===== src/rtl/alu_control_if.sv =====
// alu_control_if: decode request (alu_op, funct3, funct7b5) and registered
// decode result (alu_ctrl, illegal) between the main decoder and ALU select.
// master = side that issues instruction fields, slave = alu_control.
interface alu_control_if #(
  parameter int CTRL_W = 4
);

  logic [1:0]        alu_op;
  logic [2:0]        funct3;
  logic              funct7b5;
  logic [CTRL_W-1:0] alu_ctrl;
  logic              illegal;

  modport master (
    output alu_op,
    output funct3,
    output funct7b5,
    input  alu_ctrl,
    input  illegal
  );

  modport slave (
    input  alu_op,
    input  funct3,
    input  funct7b5,
    output alu_ctrl,
    output illegal
  );

endinterface


===== src/rtl/alu_control.sv =====
// alu_control: RV32I ALU control decoder for the SEQ datapath.
// Maps alu_op + funct3 + funct7b5 to a 4-bit ALU operation code, with one
// register stage between decode and the ALU select.
// Optional feature macro: ALU_CTRL_EXT_OPS_EN
//   defined   -> XOR, SLL, SRL, SRA, SLT, SLTU are decoded
//   undefined -> only ADD/SUB/AND/OR; other R/I funct3 flag illegal
module alu_control #(
  parameter int CTRL_W = 4
) (
  input  logic         clk,
  input  logic         rst_n,
  alu_control_if.slave bus
);

  // ALU operation encoding
  localparam logic [CTRL_W-1:0] OP_AND  = CTRL_W'(4'b0000);
  localparam logic [CTRL_W-1:0] OP_OR   = CTRL_W'(4'b0001);
  localparam logic [CTRL_W-1:0] OP_ADD  = CTRL_W'(4'b0010);
  localparam logic [CTRL_W-1:0] OP_XOR  = CTRL_W'(4'b0011);
  localparam logic [CTRL_W-1:0] OP_SLL  = CTRL_W'(4'b0100);
  localparam logic [CTRL_W-1:0] OP_SRL  = CTRL_W'(4'b0101);
  localparam logic [CTRL_W-1:0] OP_SUB  = CTRL_W'(4'b0110);
  localparam logic [CTRL_W-1:0] OP_SRA  = CTRL_W'(4'b0111);
  localparam logic [CTRL_W-1:0] OP_SLT  = CTRL_W'(4'b1000);
  localparam logic [CTRL_W-1:0] OP_SLTU = CTRL_W'(4'b1001);

  // Main-decoder alu_op classes
  localparam logic [1:0] ALUOP_ADDR   = 2'b00;
  localparam logic [1:0] ALUOP_BRANCH = 2'b01;
  localparam logic [1:0] ALUOP_RTYPE  = 2'b10;
  localparam logic [1:0] ALUOP_ITYPE  = 2'b11;

  typedef struct packed {
    logic [CTRL_W-1:0] ctrl;
    logic              illegal;
  } dec_t;

  localparam dec_t DEC_ILLEGAL = '{ctrl: OP_ADD, illegal: 1'b1};

  // Decode of the arithmetic/logic class (alu_op = 1x).
  // is_itype forces funct3=000 to ADD since I-type has no SUBI; bit 30 of an
  // I-type immediate is still meaningful for SRLI/SRAI.
  function automatic dec_t decode_alu(input logic       is_itype,
                                      input logic [2:0] f3,
                                      input logic       f7b5);
    dec_t d;
    d = '{ctrl: OP_ADD, illegal: 1'b0};
    case (f3)
      3'b000:  d.ctrl = (f7b5 && !is_itype) ? OP_SUB : OP_ADD;
      3'b111:  d.ctrl = OP_AND;
      3'b110:  d.ctrl = OP_OR;
`ifdef ALU_CTRL_EXT_OPS_EN
      3'b100:  d.ctrl = OP_XOR;
      3'b001:  d.ctrl = OP_SLL;
      3'b101:  d.ctrl = f7b5 ? OP_SRA : OP_SRL;
      3'b010:  d.ctrl = OP_SLT;
      3'b011:  d.ctrl = OP_SLTU;
`else
      3'b100,
      3'b001,
      3'b101,
      3'b010,
      3'b011:  d = DEC_ILLEGAL;
`endif
      default: d = '{ctrl: OP_ADD, illegal: 1'b0};
    endcase
    return d;
  endfunction

  // Top-level decode. Address and branch classes never look at funct3 or
  // funct7b5, so unknown instruction bits there cannot reach the output.
  function automatic dec_t decode(input logic [1:0] op,
                                  input logic [2:0] f3,
                                  input logic       f7b5);
    dec_t d;
    d = '{ctrl: OP_ADD, illegal: 1'b0};
    case (op)
      ALUOP_ADDR:   d = '{ctrl: OP_ADD, illegal: 1'b0};
      ALUOP_BRANCH: d = '{ctrl: OP_SUB, illegal: 1'b0};
      ALUOP_RTYPE:  d = decode_alu(1'b0, f3, f7b5);
      ALUOP_ITYPE:  d = decode_alu(1'b1, f3, f7b5);
      default:      d = '{ctrl: OP_ADD, illegal: 1'b0};
    endcase
    return d;
  endfunction

  logic [CTRL_W-1:0] alu_ctrl_d;
  logic              illegal_d;
  logic [CTRL_W-1:0] alu_ctrl_q;
  logic              illegal_q;

  // Combinational decode of the current instruction fields
  always_comb begin
    dec_t dec;
    dec        = decode(bus.alu_op, bus.funct3, bus.funct7b5);
    alu_ctrl_d = dec.ctrl;
    illegal_d  = dec.illegal;
  end

  // Decode -> ALU select stage; reset wins over any pending decode
  always_ff @(posedge clk) begin
    if (!rst_n) begin
      alu_ctrl_q <= OP_ADD;
      illegal_q  <= 1'b0;
    end else begin
      alu_ctrl_q <= alu_ctrl_d;
      illegal_q  <= illegal_d;
    end
  end

  assign bus.alu_ctrl = alu_ctrl_q;
  assign bus.illegal  = illegal_q;

endmodule


===== src/flat_wrapper.sv =====
// flat-port wrapper written by rule: the top's interface ports become plain ports
module alu_control_flat 
#(
  parameter int CTRL_W = 4
)
  (clk, rst_n, bus_alu_op, bus_funct3, bus_funct7b5, bus_alu_ctrl, bus_illegal);
  alu_control_if #(.CTRL_W(CTRL_W)) bus_i ();
  input  logic clk;
  input  logic rst_n;
  input wire logic [$bits(bus_i.alu_op)-1:0] bus_alu_op;
  input wire logic [$bits(bus_i.funct3)-1:0] bus_funct3;
  input wire logic [$bits(bus_i.funct7b5)-1:0] bus_funct7b5;
  output wire logic [$bits(bus_i.alu_ctrl)-1:0] bus_alu_ctrl;
  output wire logic [$bits(bus_i.illegal)-1:0] bus_illegal;
  assign bus_i.alu_op = bus_alu_op;
  assign bus_i.funct3 = bus_funct3;
  assign bus_i.funct7b5 = bus_funct7b5;
  assign bus_alu_ctrl = bus_i.alu_ctrl;
  assign bus_illegal = bus_i.illegal;
  alu_control #(.CTRL_W(CTRL_W)) u_core (.clk(clk), .rst_n(rst_n), .bus(bus_i));
endmodule

===== config.mk =====
export PLATFORM = asap7
export DESIGN_NAME = alu_control_flat
export DESIGN_NICKNAME = d
export VERILOG_FILES = /design/src/rtl/alu_control_if.sv /design/src/rtl/alu_control.sv /design/src/flat_wrapper.sv
export SDC_FILE = /design/constraint.sdc
export NUM_CORES = 1
export LEC_CHECK = 0
export CORE_AREA = 1.5 1.5 5.6 5.8
export CORNER = WC
export CTS_BUF_LIST = BUFx16f_ASAP7_75t_R
export DETAILED_ROUTE_END_ITERATION = 10
export DIE_AREA = 0 0 7.1 7.3
export DONT_BUFFER_PORTS = 1
export HOLD_SLACK_MARGIN = 2.0
export PLACE_DENSITY = 0.41
export SETUP_SLACK_MARGIN = 10.0
export SYNTH_ARGS = -nofsm -noshare
export SYNTH_HDL_FRONTEND = slang
export SYNTH_SLANG_ARGS = --single-unit

===== constraint.sdc =====
# times in ps, capacitances in fF
create_clock -name clk -period 194 [get_ports clk]
set_input_delay 19.4 -clock clk [delete_from_list [all_inputs] [get_ports clk]]
set_output_delay 19.4 -clock clk [all_outputs]
set_load 0.5 [all_outputs]

==> results of run 1 <==
## cells in the mapped netlist
cell type,count
AND4x1,1
AND4x2,2
AO32x1,1
BUFx2,1
BUFx3,1
DFFHQNx1,4
INVx1,7
INVx2,1
NAND2x1,1
NOR2x1,1
OR3x1,1
TIELOx1,1
## layout make-up
cell class / count / area, sq um
flip-flops and latches: 4 / 1.166
inverters: 8 / 0.3645
well taps: 30 / 0.8748
clock buffers: 3 / 0.9623
multi-input cells: 7 / 0.7144
fillers: 90 / 11.84
tie cells: 1 / 0.04374
repair buffers: 6 / 0.4374
## cells by family after synthesis
group | Yosys count
AOI/OAI and AO/OA | 1
buffers and inverters | 10
DFF | 4
other | 1
and+or+nand+nor | 6
## power groups by stage
stage | Sequential [uW] | Clock [uW] | Combinational [uW]
floorplan | 20.8 | 0 | 2.40
global placement | 20.8 | 0 | 2.04
detailed placement | 20.8 | 0 | 2.07
CTS | 20.5 | 97.5 | 3.55
global route | 20.5 | 99.4 | 3.76
finish | 20.5 | 96.9 | 3.50
## worst paths after layout
kind                    from            endpoint
max   u_core.bus.alu_ctrl[2]     bus_alu_ctrl[2]
min            bus_alu_op[1]  u_core.bus.illegal
## repair_timing
| action | CTS | global route |
|---|---|---|
| endpoints found under the hold margin | 3 | 0 |
| setup endpoints to repair | 0 | 0 |
| hold buffers | 6 | 0 |
| resized for setup | 0 | 0 |
## cells in the final DEF (no fill, tap or decap), drive strengths merged
cell type / n
OR3: 1
NAND2: 1
TIELO: 1
AND4: 3
BUF: 9
DFFHQN: 4
INV: 8
NOR2: 1
AO32: 1
## state kept, by name (all words and copies together), names as in the netlist
name and count:
u_core.bus.illegal 1, u_core.bus.alu_ctrl 3
## stage by stage
| step | total power, uW | util | area [sq um] | cells |
|---|---|---|---|---|
| after CTS | 121.5 | 0.2782 | 4.564 | 59 |
| after global placement | 22.82 | 0.1929 | 3.164 | 50 |
| after detailed placement | 22.85 | 0.1929 | 3.164 | 50 |
| after floorplan | 23.15 | - | 2.449 | 22 |
| after global routing | 123.7 | 0.2782 | 4.564 | 59 |
| final | 120.9 | 0.2782 | 4.564 | 59 |
## layer usage
| layer | up-vias | global-route usage | share of wire |
|---|---|---|---|
| M6 | 0 | 0 | 0 |
| M1 | 78 | - | - |
| M4 | 4 | 0.03163 | 0.34 |
| M5 | 0 | 0.007634 | 0.038 |
| M7 | - | 0 | 0 |
| M3 | 20 | 0.01387 | 0.21 |
| M2 | 72 | 0.02731 | 0.40 |
==> summary.txt, run 1 <==
DRC viols: 0
Overflow after GRT: 0
CORE AREA: 16.40 sq um
Unrepaired setup endpoints after global routing: false
Vias in the first global route: 196
CP Capture Type: primary output
Synth top area share: 0.4762
Worst hold slack: 2.946 ps
TritonCTS clock tree: built
Status: complete, no violations
Vias: 174
Leak: 0.05415 uW
Largest family of logic cells by synthesized area: simple AND/OR/NAND/NOR gates
DR vias/cell: 2.949
FP Rows: 15
RePlAce Congestion: 0.5309
Clock slew at reported path FFs: 9 ps
PortBufs: 0
DRT Pass-1 Iters: 2
Die ar.: 51.83 sq um
Gr usage total: 0.01542
Clock Power Share: 0.802
Number of nets in the layout: 39
Fin crit period: 153.7 ps
Hold Path Stages: 2
Yosys warns: 1
Family with the most delay on the worst path: flip-flops
WP data arrival: 134 ps
Slew HR: 0.9078
Syn Nets: 30
Comb pwr share: 0.029
Setup TNS: 0 ps
Syn avg cell area: 0.1113 sq um
Initial core utilization: 0.1493
Final Max Tran Viols: 0
Largest net degree at the start of global routing: 5
Final setup fails: 0
DP Worst Slack: 46.14 ps
M4 wirelength from detailed routing: 18 um
Synth-to-Final Area Change: 86.34%
Post-DP HPWL: 45 um
Postcts setup bufs: 0
M3 wire length: 11 um
CP cell instances: INVx1
Critical path buffers and inverters: 1
Simple-gate area share of the yosys netlist: 0.2440
Synth area leaders: DFFHQNx1 (48%), INVx1 (13%), AND4x2 (9.5%)
Post-synthesis compound-gate area fraction: 0.04762
H-tree levels: 1
Synth Cell Area: 2.449 sq um
Cells after Synth: 22
Post-synth top area cell: DFFHQNx1
TritonCTS buffer count: 3
I/O pins: 13
CP max stage delay: 70 ps
Period utilization: 0.7923
CP Max Fanout: 1
Global-route wire length before repair: 84 um
XOR/XNOR share of the synthesized area: 0
Yosys cell types: 12
Adder-cell share of the synthesized area: 0
Bufs on Longest Clock Path: 2
Final wirelength: 53 um
Clock sink total: 4
Critical path class: reg -> out
Worst setup SP type: flip-flop
Sw Pwr: 15.37 uW
ANT nets after route: 0
WP depth: 1
CP max stage cell: DFFHQNx1
Wire length on M2: 21 um
Worst IR Drop VDD: 5245 uV
Worst-Margin Slew: 29.51 ps
Seq cells post-synth: 4
Worst EP required: 175 ps
Worst Hold Class: in -> reg
Power per cell area: 26480 nW/um^2
Final Hold Viols: 0
Wire per inst: 0.8983 um
1st-iter DRT viols: 2
Seq pwr share: 0.169
Max frequency: 6506 MHz
Worst setup margin: 40.30 ps
N_diodes: 0
Die X: 7.100 um
Root Driver: BUFx16f
Net Sw Frac: 0.1272
Share of layout cells above drive strength 1: 0.4138
Seq/Total Area, Yosys: 0.4762
P_int: 105.4 uW
Max_cap viols: 0
Die H: 7.300 um
Power figures use the tool's default switching activity.
==> inputs of run 2 (changes only) <==
Clock period 194 ps to 157 ps, I/O delays scaled along.
==> run 2 against run 1 <==
- routed wire length increased by 7.5%
- worst setup slack got worse by 33 ps
- design area increased by 1.6%
- non-clock buffer count increased by 1
- critical endpoint unchanged
- die area unchanged
- largest cell class unchanged
- combinational power increased by 36%
==> summary.txt, run 2 (synthesis gave the netlist of run 1 again) <==
Max FFs per register: 3 (unchanged)
ANT nets after route: 0 (unchanged)
Status: complete, no violations
Filler Cell Count: 86 (-4.4%)
Max frequency: 6693 MHz
CP Capture Type: primary output
Seq pwr share: 0.169 (about the same)
DRT Pass-1 Iters: 1 (-1)
N_diodes: 0 (unchanged)
Worst IR Drop VDD: 10950 uV (+110%)
Final wirelength: 57 um (+7.5%)
Root Driver: BUFx16f
Synth-to-Final Area Change: 89.32%
Slew HR: 0.9109 (+0.003068)
CP max stage cell: DFFHQNx1
RePlAce Congestion: 0.5309 (unchanged)
Final setup fails: 0 (unchanged)
WP depth: 1 (unchanged)
Net Sw Frac: 0.1284 (+0.001221)
M3 wire length: 14 um (+27%)
CP cell instances: INVx1
Final Cell Area: 4.636 sq um (+1.6%)
Worst Hold Class: in -> reg
Vias: 189 (+8.6%)
Vias in the first global route: 195 (-0.51%)
Hold wc startpoint: rst_n
Period utilization: 0.9516
Max_cap viols: 0 (unchanged)
Sw Pwr: 19.24 uW (+25%)
Clock sink total: 4 (unchanged)
Clock Power Share: 0.800 (-0.002)
Most frequent cells in the layout: INVx1 (7), BUFx2 (7), DFFHQNx1 (4)
Clock slew at reported path FFs: 9 ps (about the same)
Setup TNS: 0 ps (unchanged)
H-tree levels: 1 (unchanged)
Overflow after GRT: 0 (unchanged)
WP data arrival: 134 ps (about the same)
Worst setup margin: 7.592 ps (-32.71 ps)
Worst setup SP type: flip-flop
TritonCTS buffer count: 3 (unchanged)
FP Rows: 15 (unchanged)
Worst EP required: 141 ps (-33 ps)
Global-route wire length before repair: 88 um (+4.8%)
I/O pins: 13 (unchanged)
Number of nets in the layout: 40 (+2.6%)
Power per cell area: 32320 nW/um^2 (+22%)
Unrepaired setup endpoints after global routing: true
CP max stage delay: 69 ps (about the same)
Wire length on M2: 20 um (-4.8%)
Largest net degree at the start of global routing: 5 (unchanged)
Die ar.: 51.83 sq um (unchanged)
CORE AREA: 16.40 sq um (unchanged)
DR vias/cell: 3.150 (+6.8%)
P_int: 130.5 uW (+24%)
CP Max Fanout: 1 (unchanged)
DRC viols: 0 (unchanged)
PortBufs: 0 (unchanged)
1st-iter DRT viols: 0 (-2)
Final Max Tran Viols: 0 (unchanged)
Leak: 0.05509 uW (+1.7%)
Critical Path End: bus_alu_ctrl[2]
DP Worst Slack: 14.63 ps (-31.51 ps)
M4 wirelength from detailed routing: 19 um (+5.6%)
Initial core utilization: 0.1493 (unchanged)
Placed inst area: 3.164 sq um (unchanged)
Critical path origin: u_core.bus.alu_ctrl[2]
Final Hold Viols: 0 (unchanged)
Critical path buffers and inverters: 1 (unchanged)
Worst-Margin Slew: 28.52 ps (-0.9817 ps)
TritonCTS clock tree: built
Finished Core Util: 0.2827 (+0.004445)
Share of layout cells above drive strength 1: 0.4333 (+0.01954)
Wire per inst: 0.9500 um (+5.8%)
Die X: 7.100 um (unchanged)
Family with the most delay on the worst path: flip-flops
Bufs on Longest Clock Path: 2 (unchanged)
Critical path class: reg -> out
Fin crit period: 149.4 ps
Comb pwr share: 0.032 (+0.003)
Worst hold slack: 6.490 ps (+3.544 ps)
Die H: 7.300 um (unchanged)
Post-CTS sizing: 0 (unchanged)
Gr usage total: 0.01641 (+0.0009905)
-- run 2: cell count changes in the layout (fill, tap and decap cells not counted), sizes merged --
cell  change
BUF       +1
-- run 2: metal layers --
layer | vias to the layer above | track usage | part of all wire
M5 | 0 | 0.01018 | 0.053
M1 | 80 | - | -
M7 | - | 0 | 0
M6 | 0 | 0 | 0
M4 | 5 | 0.03406 | 0.33
M3 | 25 | 0.01639 | 0.25
M2 | 79 | 0.02521 | 0.35
-- run 2: final cells by class --
cell class / instances / area, sq um / share of cell area
timing repair buffer: 7 / 0.5103 / 0.1101
tie: 1 / 0.04374 / 0.009434
tap: 30 / 0.8748 / 0.1887
inverter: 8 / 0.3645 / 0.07862
sequential: 4 / 1.166 / 0.2516
clock buffer: 3 / 0.9623 / 0.2075
multi-input combinational: 7 / 0.7144 / 0.1541
-- run 2: timing repair --
action | 4_1_cts | 5_1_grt
endpoints found under the hold margin | 3 | 0
pin swaps | 0 | 0
setup buffers | 0 | 0
hold buffers | 7 | 0
endpoints found under the setup margin | 4 | 4
-- run 2: stage by stage --
step           total power [uW]  std cells
2_1_floorplan             28.60         22
3_3_place_gp              28.19         50
3_5_place_dp              28.22         50
4_1_cts                   150.6         60
5_1_grt                   153.5         60
6_report                  149.8         60
-- run 2: worst min path at each step --
stage	to	depth (start not counted)
global placement	u_core.bus.alu_ctrl[0]	1
floorplan	u_core.bus.alu_ctrl[0]	1
detailed placement	u_core.bus.alu_ctrl[0]	1
finish	u_core.bus.alu_ctrl[1]	2
CTS	u_core.bus.alu_ctrl[1]	2
global route	u_core.bus.alu_ctrl[1]	2
-- run 2: power by group through the flow --
stage	Sequential (uW)	Combinational, uW	Clock, uW
finish	25.3	4.77	120
global route	25.3	5.12	123
CTS	25.3	4.80	121
detailed placement	25.7	2.57	0
global placement	25.7	2.52	0
floorplan	25.6	2.96	0
==> inputs of run 3 (changes only) <==
Settings changed: CELL_PAD_IN_SITES_DETAIL_PLACEMENT set to 0, CELL_PAD_IN_SITES_GLOBAL_PLACEMENT set to 1, PLACE_DENSITY 0.41 to 0.48.
==> run 3 against run 2 <==
- via count is 4.2% lower
- critical endpoint is now bus_alu_ctrl[0]
- sequential share of layout area is the same
- largest power group unchanged
- design area stayed put
- worst setup slack lost 0.21 ps
- hold slack better by 0.60 ps
- critical path type unchanged
- utilization is the same
- combinational power about the same
- routed wire length increased by 1.8%
==> summary.txt, run 3 (synthesis gave the netlist of run 1 again) <==
Postcts setup bufs: 0 (unchanged)
Gr usage total: 0.01500 (-0.001417)
DRT Pass-1 Iters: 2 (+1)
GR Util M3: 0.01639 (unchanged)
Final Max Tran Viols: 0 (unchanged)
GR Layer Usage M4: 0.01460 (-0.01946)
ANT nets after route: 0 (unchanged)
Bufs on Longest Clock Path: 2 (unchanged)
Most frequent cells in the layout: INVx1 (7), BUFx2 (7), DFFHQNx1 (4)
FP Rows: 15 (unchanged)
Root Driver: BUFx16f
Period utilization: 0.9530 (+0.001351)
Die X: 7.100 um (unchanged)
Synth-to-Final Area Change: 89.32% (unchanged)
1st-iter DRT viols: 8 (+8)
I/O pins: 13 (unchanged)
M3 wire length: 15 um (+7.1%)
N_diodes: 0 (unchanged)
PortBufs: 0 (unchanged)
DRC viols: 0 (unchanged)
CP max stage delay: 70 ps (about the same)
Largest net degree at the start of global routing: 5 (unchanged)
Worst hold slack: 7.093 ps (+0.6028 ps)
Global-route wire length before repair: 82 um (-6.8%)
DP Worst Slack: 15.66 ps (+1.021 ps)
Post-CTS sizing: 0 (unchanged)
CORE AREA: 16.40 sq um (unchanged)
Finished Core Util: 0.2827 (unchanged)
Die ar.: 51.83 sq um (unchanged)
DR vias/cell: 3.017 (-4.2%)
Die H: 7.300 um (unchanged)
Vias: 181 (-4.2%)
CP Max Fanout: 1 (unchanged)
CP max stage cell: DFFHQNx1
Power per cell area: 32300 nW/um^2 (about the same)
Hold Path Stages: 2 (unchanged)
Max FFs per register: 3 (unchanged)
Final wirelength: 58 um (+1.8%)
TritonCTS buffer count: 3 (unchanged)
M4 wirelength from detailed routing: 15 um (-21%)
Worst setup margin: 7.380 ps (-0.2121 ps)
Max_cap viols: 0 (unchanged)
H-tree levels: 1 (unchanged)
Critical path class: reg -> out
CP Capture Type: primary output
Hold wc startpoint: rst_n
Clock slew at reported path FFs: 9 ps (about the same)
Initial core utilization: 0.1493 (unchanged)
Max frequency: 6684 MHz (-0.14%)
Vias in the first global route: 208 (+6.7%)
Worst EP required: 141 ps (about the same)
Fin crit period: 149.6 ps (+0.2121 ps)
Slew HR: 0.9080 (-0.002896)
TritonCTS clock tree: built
Hold EP: u_core.bus.alu_ctrl[1]
Critical path buffers and inverters: 1 (unchanged)
Worst setup SP type: flip-flop
Clock sink total: 4 (unchanged)
Unrepaired setup endpoints after global routing: true
CP cell instances: INVx1
RePlAce Congestion: 0.5140 (-3.2%)
M2 Resource Use GR: 0.02449 (-0.0007174)
Worst-Margin Slew: 29.45 ps (+0.9268 ps)
Family with the most delay on the worst path: flip-flops
Wire per inst: 0.9667 um (+1.8%)
Status: complete, no violations
Worst Hold Class: in -> reg
Final setup fails: 0 (unchanged)
Gr busiest metal: M2
WP data arrival: 134 ps (about the same)
Wire length on M2: 21 um (+5.0%)
Worst IR Drop VDD: 6512 uV (-41%)
Overflow after GRT: 0 (unchanged)
Share of layout cells above drive strength 1: 0.4333 (unchanged)
Final Hold Viols: 0 (unchanged)
Leak: 0.05509 uW (unchanged)
Number of nets in the layout: 40 (unchanged)
## run 3: cell counts in the layout (fill, tap and decap cells not counted)
Identical to the previous run, type by type.
## run 3: area by class of cell
cell class / count / area (sq um)
Fill cell: 81 / 11.77
Sequential cell: 4 / 1.166
Clock buffer: 3 / 0.9623
Tap cell: 30 / 0.8748
Multi-Input combinational cell: 7 / 0.7144
Timing Repair Buffer: 7 / 0.5103
Inverter: 8 / 0.3645
Tie cell: 1 / 0.04374
## run 3: worst max path at each step
stage | from | endpoint | slack (ps) | cells past startpoint
after floorplan | bus_funct3[2] | u_core.bus.alu_ctrl[2] | -3 | 4
after global placement | bus_funct3[2] | u_core.bus.alu_ctrl[2] | 17 | 3
after detailed placement | bus_funct3[2] | u_core.bus.alu_ctrl[2] | 16 | 3
final | u_core.bus.alu_ctrl[0] | bus_alu_ctrl[0] | 7 | 1
after CTS | u_core.bus.alu_ctrl[0] | bus_alu_ctrl[0] | 5 | 1
after global routing | u_core.bus.alu_ctrl[0] | bus_alu_ctrl[0] | 2 | 1
## run 3: per-stage QoR
stage | area [sq um] | setup TNS, ps | std cells | total power (uW)
floorplan | 2.449 | -2.705 | 22 | 28.60
CTS | 4.636 | 0 | 60 | 151.2
detailed placement | 3.164 | 0 | 50 | 28.25
global placement | 3.164 | 0 | 50 | 28.20
global route | 4.636 | 0 | 60 | 152.2
finish | 4.636 | 0 | 60 | 149.7
## run 3: metal layers
layer,up-vias,part of all wire
M7,-,0
M6,0,0
M5,0,0.086
M4,4,0.26
M3,20,0.26
M2,77,0.36
M1,80,-
## run 3: report_power, final
group	leakage (uW)	switching (uW)	total, uW	internal (uW)
Clock	0.0212	17.1	120	103
Combinational	0.0225	1.82	4.77	2.92
Sequential	0.0114	0.209	25.3	25.0
Total	0.0551	19.2	150	131
## run 3: timing repair
| item | CTS | global route |
|---|---|---|
| hold buffers | 7 | 0 |
| setup endpoints to repair | 4 | 4 |
| endpoints found under the hold margin | 3 | 0 |
